[config.mk]
export PLATFORM = asap7
export DESIGN_NAME = id_ex_skid_reg
export DESIGN_NICKNAME = d
export VERILOG_FILES = /design/src/rtl/id_ex_skid_reg.sv
export SDC_FILE = /design/constraint.sdc
export NUM_CORES = 1
export LEC_CHECK = 0
export ABC_AREA = 1
export BUFFER_PORTS_ARGS = -buffer_cell BUFx2_ASAP7_75t_R
export CAP_MARGIN = 0
export CORE_ASPECT_RATIO = 1.75
export CORE_MARGIN = 1
export CORE_UTILIZATION = 50
export CORNER = BC
export DETAILED_ROUTE_END_ITERATION = 8
export GPL_TIMING_DRIVEN = 0
export PLACE_DENSITY = 0.71
export SETUP_SLACK_MARGIN = 20.0
export SYNTH_ARGS = -nofsm -noshare
export SYNTH_HDL_FRONTEND = slang
export SYNTH_SLANG_ARGS = --single-unit
[constraint.sdc]
# times in ps, capacitances in fF
create_clock -name CLK -period 210 [get_ports CLK]
set_input_delay 0 -clock CLK [delete_from_list [all_inputs] [get_ports CLK]]
set_output_delay 0 -clock CLK [all_outputs]
set_load 2 [all_outputs]
[src/rtl/id_ex_skid_reg.sv]
// Decode-to-execute pipeline register with a two-entry skid buffer.
// The main entry drives the execute-stage ALU operands directly; the skid
// entry absorbs the single word that decode may push in the cycle execute
// stalls, so IN_READY can be a pure register with no path from OUT_READY.
//
// state   | meaning
// --------+--------------------------------------------------------
// S_EMPTY | neither entry valid, OUT_VALID=0, IN_READY=1
// S_ONE   | main entry valid (drives OUT_*), skid empty, IN_READY=1
// S_FULL  | main and skid valid, IN_READY=0
module id_ex_skid_reg #(
  parameter int XLEN = 32,
  parameter int RD_W = 5
) (
  input  logic            CLK,
  input  logic            RESET,
  input  logic            FLUSH,
  input  logic            IN_VALID,
  output logic            IN_READY,
  input  logic [XLEN-1:0] IN_PC,
  input  logic [XLEN-1:0] IN_RS1_DATA,
  input  logic [XLEN-1:0] IN_RS2_DATA,
  input  logic [XLEN-1:0] IN_IMM,
  input  logic            IN_ALU_SRC,
  input  logic [2:0]      IN_ALU_CONTROL,
  input  logic [RD_W-1:0] IN_RD,
  input  logic            IN_REG_WRITE,
  output logic            OUT_VALID,
  input  logic            OUT_READY,
  output logic [XLEN-1:0] OUT_PC,
  output logic [XLEN-1:0] OUT_A,
  output logic [XLEN-1:0] OUT_B,
  output logic [XLEN-1:0] OUT_RS2_DATA,
  output logic [2:0]      OUT_ALU_CONTROL,
  output logic [RD_W-1:0] OUT_RD,
  output logic            OUT_REG_WRITE
);

  typedef struct packed {
    logic [XLEN-1:0] pc;
    logic [XLEN-1:0] a;
    logic [XLEN-1:0] b;
    logic [XLEN-1:0] rs2;
    logic [2:0]      alu_ctl;
    logic [RD_W-1:0] rd;
    logic            reg_write;
  } entry_t;

  typedef enum logic [1:0] {
    S_EMPTY = 2'd0,
    S_ONE   = 2'd1,
    S_FULL  = 2'd2
  } state_t;

  state_t state_q, state_d;
  entry_t main_q, main_d;
  entry_t skid_q, skid_d;
  logic   in_ready_q, in_ready_d;
  entry_t in_entry;
  logic   accept;
  logic   fire;

  // Pack the incoming decode word; the B operand mux is resolved here so the
  // ALU sees a plain register on both operands.
  always_comb begin
    in_entry           = '0;
    in_entry.pc        = IN_PC;
    in_entry.a         = IN_RS1_DATA;
    in_entry.b         = IN_ALU_SRC ? IN_IMM : IN_RS2_DATA;
    in_entry.rs2       = IN_RS2_DATA;
    in_entry.alu_ctl   = IN_ALU_CONTROL;
    in_entry.rd        = IN_RD;
    in_entry.reg_write = IN_REG_WRITE;
  end

  assign accept = IN_VALID & in_ready_q;
  assign fire   = (state_q != S_EMPTY) & OUT_READY;

  // Next-state and entry movement; flush clears payloads so a killed
  // instruction cannot leak operands to execute.
  always_comb begin
    state_d = state_q;
    main_d  = main_q;
    skid_d  = skid_q;
    if (FLUSH) begin
      state_d = S_EMPTY;
      main_d  = '0;
      skid_d  = '0;
    end else begin
      unique case (state_q)
        S_EMPTY: begin
          if (accept) begin
            main_d  = in_entry;
            state_d = S_ONE;
          end
        end
        S_ONE: begin
          if (accept && fire) begin
            main_d = in_entry;
          end else if (accept) begin
            skid_d  = in_entry;
            state_d = S_FULL;
          end else if (fire) begin
            state_d = S_EMPTY;
          end
        end
        S_FULL: begin
          if (fire) begin
            main_d  = skid_q;
            state_d = S_ONE;
          end
        end
        default: begin
          state_d = S_EMPTY;
        end
      endcase
    end
  end

  // Ready is computed from the next state so it is a flop output, never a
  // combinational function of OUT_READY.
  assign in_ready_d = (state_d != S_FULL);

  // State, payload and ready registers with synchronous reset.
  always_ff @(posedge CLK) begin
    if (RESET) begin
      state_q    <= S_EMPTY;
      main_q     <= '0;
      skid_q     <= '0;
      in_ready_q <= 1'b1;
    end else begin
      state_q    <= state_d;
      main_q     <= main_d;
      skid_q     <= skid_d;
      in_ready_q <= in_ready_d;
    end
  end

  assign IN_READY        = in_ready_q;
  assign OUT_VALID       = (state_q != S_EMPTY);
  assign OUT_PC          = main_q.pc;
  assign OUT_A           = main_q.a;
  assign OUT_B           = main_q.b;
  assign OUT_RS2_DATA    = main_q.rs2;
  assign OUT_ALU_CONTROL = main_q.alu_ctl;
  assign OUT_RD          = main_q.rd;
  // A stale payload must never trigger a writeback.
  assign OUT_REG_WRITE   = OUT_VALID & main_q.reg_write;

endmodule

==> results.sh, run 1 <==
export IMPL_maxCapViolations=0
export IMPL_area_growth_pct=32.4
export IMPL_synthTopCellsByArea="DFFHQNx1 33%, NAND2x1 16%, OAI21x1 15%"
export IMPL_fill_cells=2514
export IMPL_dp_cells=2711
export IMPL_combPwrFrac_pct=23.2
export IMPL_drt_iter0_markers=258
export IMPL_routedWlPerCell_um=1.76
export IMPL_multi_input_area_um2=128
export IMPL_regArea_um2=80.8
export IMPL_crit_family="buffers and inverters"
export IMPL_m4WireLength_um=500
export IMPL_clkTransAtPathRegs_ps=16
export IMPL_final_cell_mix="1072 x BUFx2, 457 x NAND2x1, 343 x INVx1, 307 x OAI21x1, 277 x DFFHQNx1"
export IMPL_powerDensity_nw_per_um2=14100
export IMPL_final_common_cell="BUFx2"
export IMPL_crit_slowest_cell="DFFHQNx1"
export IMPL_hpwlAfterDp_mm=4.14
export IMPL_synth_cell_types=20
export IMPL_synth_top_cell_area_share_pct=32.9
export IMPL_critPathLaunchType="register"
export IMPL_tightest_slew_ps=59.4
export IMPL_final_period_utilization_pct=89.7
export IMPL_r2r_start="state_q[1]$_SDFF_PP0_"
export IMPL_cp_common_cell="BUFx3"
export IMPL_wirelength_mm=5.90
export IMPL_place_congestion=0.552
export IMPL_r2r_cells=7
export IMPL_p_clk_share_pct=31.8
export IMPL_fp_dieH_um=31.3
export IMPL_final_nets=3268
export IMPL_r2r_end="OUT_B[18]$_SDFFE_PP0P_"
export IMPL_finalPower_mw=4.58
export IMPL_wl_m3_mm=3.15
export IMPL_final_cells=3349
export IMPL_htree_levels=1
export IMPL_core_rowCount=108
export IMPL_grt_overflow_total=0
export IMPL_avgSynthCellArea_um2=0.111
export IMPL_yosysTopAreaCell="DFFHQNx1"
export IMPL_firstDrtPassIters=4
export IMPL_setup_viol=0
export IMPL_p_int_mw=3.30
export IMPL_hold_path_class="primary input to register"
export IMPL_die_w_um=18.7
export IMPL_worstPathMaxFanout=10
export IMPL_rsz0062_at_grt="yes"
export IMPL_clockBufferDepth=3
export IMPL_arrival_ps=240
export IMPL_leakagePower_nw=209
export IMPL_cts_sinks=277
export IMPL_cp_cell_sequence="BUFx6f, NOR2x2, NOR3x1, BUFx3, BUFx3, OAI21x1, NOR2x1"
export IMPL_ys_seq_elements=277
export IMPL_syn_area_um2=245
export IMPL_syn_nets=2358
export IMPL_clock_tree_root_cell="BUFx8"
export IMPL_drt_m2_wl_mm=2.12
export IMPL_status="completed"
export IMPL_postRouteAntennaNets=0
export IMPL_fmax_mhz=5310
export IMPL_grt_pass1_vias=18991
export IMPL_crit_path_end_kind="register"
export IMPL_vias_per_cell=5.84
export IMPL_final_max_slew_violation_count=0
export IMPL_netlist_instances=2215
export IMPL_max_slew_margin_pct=81.4
export IMPL_final_util_pct=66.7
export IMPL_min_from="IN_IMM[8]"
export IMPL_die_area_um2=586
export IMPL_max_stage_delay_ps=40
export IMPL_finalHoldViolations=0
export IMPL_r2r_setup_slack_ps=22
export IMPL_crit_buf_inv=3
export IMPL_io_buffers=280
export IMPL_finClkSkew_ps=5.56
export IMPL_antenna_cells=0
export IMPL_design_core_area_um2=487
export IMPL_yosys_warnings=1
export IMPL_required_ps=262
export IMPL_min_path_cells=8
export IMPL_remaining_drc_errors=0
export IMPL_pwr_share_seq_pct=45.0
export IMPL_finalSetupTns_ps=0
export IMPL_grt_usage_pct=11.9
export IMPL_vias=19558
export IMPL_crit_type="register to register"
export IMPL_grt_first_pass_wirelength_mm=9.12
export IMPL_cts_buffers=15
export IMPL_yosysSeqAreaShare_pct=32.9
export IMPL_grt_max_degree=28
export IMPL_drive_gt1_share_pct=43.8
export IMPL_period_needed_ps=188
export IMPL_clk_latency_ps=64
export IMPL_sw_frac_of_total_pct=28.0
export IMPL_io_pins=282
export IMPL_p_sw_mw=1.28
export IMPL_irDropWorstVdd_mv=14.8
export IMPL_whs_endpoint="skid_q[49]$_SDFFE_PP0P_"
export IMPL_start_util_pct=50.4
export IMPL_tritoncts="done"
sequential cells by signal, summed over array words and instances, names as in the netlist, 2 cells and up:
signal and count:
skid_q 137, OUT_A 32, OUT_B 32, OUT_PC 32, OUT_RS2_DATA 32, OUT_RD 5
OUT_ALU_CONTROL 3, state_q 2
power by group through the flow:
stage | registers [mW] | clock network [mW] | logic (mW)
after global routing | 2.06 | 1.53 | 1.11
after detailed placement | 2.13 | 0 | 0.803
final | 2.06 | 1.46 | 1.06
after floorplan | 2.13 | 0 | 0.606
after global placement | 2.13 | 0 | 0.798
after CTS | 2.06 | 1.47 | 1.03
worst min-delay path: cells and delay by family:
family          cells  cell delay, ps
simple gates        3              31
compound gates      1               8
buf+inv             4              41
worst max-delay path by stage:
stage                                from                             to  slack [ps]  cells after the start
floorplan           state_q[0]$_SDFF_PP0_       skid_q[100]$_SDFFE_PP0P_          35                      8
global placement    state_q[0]$_SDFF_PP0_  OUT_RS2_DATA[10]$_SDFFE_PP0P_          11                      9
detailed placement  state_q[0]$_SDFF_PP0_  OUT_RS2_DATA[10]$_SDFFE_PP0P_          10                      9
CTS                 state_q[1]$_SDFF_PP0_  OUT_RS2_DATA[12]$_SDFFE_PP0P_          20                      6
global route        state_q[0]$_SDFF_PP0_         OUT_A[19]$_SDFFE_PP0P_          17                      8
finish              state_q[1]$_SDFF_PP0_         OUT_B[18]$_SDFFE_PP0P_          22                      7
layer usage:
metal / share of wire, % / global-route usage (%)
M2: 36 / 25.3
M3: 53 / 27.6
M4: 8.5 / 2.36
M5: 2.1 / 1.75
M6: 0 / 0
M7: 0 / 0
stage by stage:
step           area, µm²  hold WS [ps]  setup WS (ps)
2_1_floorplan        245          2.77           35.0
3_3_place_gp         272          18.2           11.2
3_5_place_dp         272          18.6           9.79
4_1_cts              319         -24.7           19.9
5_1_grt              325         0.136           17.3
6_report             325          3.43           21.6
synth_stat cells, drive strengths merged:
cell and instances:
AND2 169, AND3 2, AOI21 108, BUF 274, DFFHQN 277, INV 348
NAND2 459, NAND3 1, NOR2 269, NOR3 1, OAI21 307
final cells by class:
cell class / count / area share [%]
plain buffers: 273 / 7.13
clock buffers: 21 / 1.68
clock inverters: 4 / 0.175
inverters: 348 / 4.72
multi-input cells: 1316 / 39.3
flip-flops and latches: 277 / 24.9
well taps: 216 / 1.94
repair buffers: 894 / 20.1
kinds of logic after synthesis:
| group | count (synthesis) | synth area share (%) |
|---|---|---|
| flip-flops | 277 | 32.9 |
| AO/OA/AOI/OAI | 415 | 19.7 |
| AND/OR/NAND/NOR | 901 | 32.3 |
| buffers and inverters | 622 | 15.0 |
what timing repair did:
action                                 4_1_cts  5_1_grt
setup buffers                                1        8
hold buffers                               550       54
setup endpoints to repair                   97      234
pin swaps                                    2        1
gates cloned                                 0        1
resized for setup                           23       51
endpoints found under the hold margin      277       51
No activity file was read; power rests on OpenSTA's default activity.
==> run 2: changes to the inputs <==
- RECOVER_POWER: unset -> 100
==> results.sh, run 2 (synthesized netlist as in run 1, its figures left out) <==
export IMPL_io_pins=282
export IMPL_required_ps=262
export IMPL_final_nets=3268
export IMPL_finClkSkew_ps=5.10
export IMPL_final_util_pct=66.7
export IMPL_design_core_area_um2=487
export IMPL_cp_cell_sequence="BUFx6f, NOR2x2, NOR3x1, BUFx2, BUFx3, OAI21x1, NOR2x1"
export IMPL_status="completed"
export IMPL_crit_slowest_cell="DFFHQNx1"
export IMPL_wirelength_mm=5.90
export IMPL_grt_first_pass_wirelength_mm=9.12
export IMPL_die_w_um=18.7
export IMPL_crit_type="register to register"
export IMPL_hold_path_class="primary input to register"
export IMPL_firstDrtPassIters=4
export IMPL_path_depth=7
export IMPL_clock_tree_root_cell="BUFx8"
export IMPL_clockBufferDepth=3
export IMPL_cts_buffers=15
export IMPL_final_period_utilization_pct=93.5
export IMPL_crit_path_end_kind="register"
export IMPL_fmax_mhz=5090
export IMPL_tritoncts="done"
export IMPL_final_cell_area_um2=324
export IMPL_maxCapViolations=0
export IMPL_setup_viol=0
export IMPL_place_congestion=0.552
export IMPL_clkTransAtPathRegs_ps=15
export IMPL_powerDensity_nw_per_um2=14100
export IMPL_core_rowCount=108
export IMPL_grt_max_degree=28
export IMPL_finalHoldViolations=0
export IMPL_finalSetupTns_ps=0
export IMPL_place_ws_ps=9.79
export IMPL_worstPathMaxFanout=10
export IMPL_largest_register_ffs=137
export IMPL_critPathLaunchType="register"
export IMPL_r2r_cells=7
export IMPL_max_stage_delay_ps=40
export IMPL_top_register="skid_q"
export IMPL_grt_usage_pct=11.9
export IMPL_remaining_drc_errors=0
export IMPL_vias_per_cell=5.85
export IMPL_period_needed_ps=196
export IMPL_irDropWorstVdd_mv=14.8
export IMPL_final_cell_mix="1084 x BUFx2, 457 x NAND2x1, 345 x INVx1, 307 x OAI21x1, 277 x DFFHQNx1"
export IMPL_postRouteAntennaNets=0
export IMPL_placed_cell_area_um2=272
export IMPL_die_area_um2=586
export IMPL_vias=19596
export IMPL_fp_dieH_um=31.3
export IMPL_hpwlAfterDp_mm=4.14
export IMPL_rsz0062_at_grt="yes"
export IMPL_leakagePower_nw=208
export IMPL_drive_gt1_share_pct=43.7
export IMPL_drt_iter0_markers=249
export IMPL_area_growth_pct=32.3
export IMPL_start_util_pct=50.4
export IMPL_antenna_cells=0
export IMPL_crit_buf_inv=3
export IMPL_final_common_cell="BUFx2"
export IMPL_r2r_setup_slack_ps=14
export IMPL_r2r_end="OUT_B[18]$_SDFFE_PP0P_"
export IMPL_grt_pass1_vias=18991
export IMPL_arrival_ps=249
export IMPL_clk_latency_ps=65
export IMPL_crit_family="buffers and inverters"
export IMPL_r2r_start="state_q[1]$_SDFF_PP0_"
export IMPL_routedWlPerCell_um=1.76
export IMPL_cts_sinks=277
export IMPL_grt_overflow_total=0
export IMPL_crit_start="state_q[1]$_SDFF_PP0_"
export IMPL_fin_ws_ps=13.7
export IMPL_endpoint="OUT_B[18]$_SDFFE_PP0P_"
export IMPL_tightest_slew_ps=61.0
export IMPL_max_slew_margin_pct=80.9
export IMPL_htree_levels=1
export IMPL_io_buffers=280
export IMPL_final_max_slew_violation_count=0
[run 2: cell types whose count changed in the layout (fill, tap and decap cells not counted)]
cell,change
BUFx3,-9
INVx1,+2
NAND3x1,+1
NAND3x2,-1
INVx2,-2
BUFx2,+12
BUFx4f,-3
[run 2: layout make-up]
type                       count  area [µm²]
fill                        2518         162
multi-input combinational   1316         128
sequential                   277        80.8
timing repair buffer         894        65.4
buffer                       273        22.9
inverter                     348        15.3
tap                          216        6.30
clock buffer                  21        5.45
clock inverter                 4       0.569
[run 2: layer usage]
layer / routed length (µm) / track usage [%]
M7: 0 / 0
M6: 0 / 0
M5: 123 / 1.75
M4: 486 / 2.36
M3: 3160 / 27.6
M2: 2140 / 25.3
[run 2: worst register-to-register path: stages, from the launching register on]
cell and delay [ps]:
DFFHQNx1 40, BUFx6f 18, NOR2x2 20, NOR3x1 17
BUFx2 33, BUFx3 32, OAI21x1 16, NOR2x1 10
[run 2: where the power goes]
group	internal, mW	switching, mW	leakage, nW
Combinational	0.511	0.549	157
Sequential	2.05	0.0151	45.5
Clock	0.740	0.721	5.63
Total	3.30	1.29	208
[run 2: per-stage QoR]
| step | power, mW | hold slack [ps] | instances |
|---|---|---|---|
| final | 4.58 | 3.36 | 3349 |
| after global routing | 4.69 | 0.136 | 3349 |
| after CTS | 4.56 | -24.7 | 3287 |
| after detailed placement | 2.93 | 18.6 | 2711 |
| after global placement | 2.93 | 18.2 | 2711 |
| after floorplan | 2.73 | 2.77 | 2215 |
[run 2: how the worst min path moves through the flow]
stage	endpoint	slack [ps]	start	depth (start not counted)
global route	skid_q[31]$_SDFFE_PP0P_	0.1	IN_RS2_DATA[22]	7
finish	skid_q[31]$_SDFFE_PP0P_	3	IN_RS2_DATA[22]	7
detailed placement	skid_q[128]$_SDFFE_PP0P_	19	IN_PC[23]	3
CTS	skid_q[49]$_SDFFE_PP0P_	-25	IN_IMM[8]	6
global placement	skid_q[129]$_SDFFE_PP0P_	18	IN_PC[24]	3
floorplan	skid_q[127]$_SDFFE_PP0P_	3	IN_PC[22]	2
[run 2: what timing repair did]
action / 4_1_cts / 5_1_grt
cloned: 0 / 1
setup buffers: 1 / 8
hold endpoints to repair: 277 / 51
pin swaps: 2 / 1
hold buffers: 550 / 54
resized for setup: 23 / 51
endpoints found under the setup margin: 97 / 234
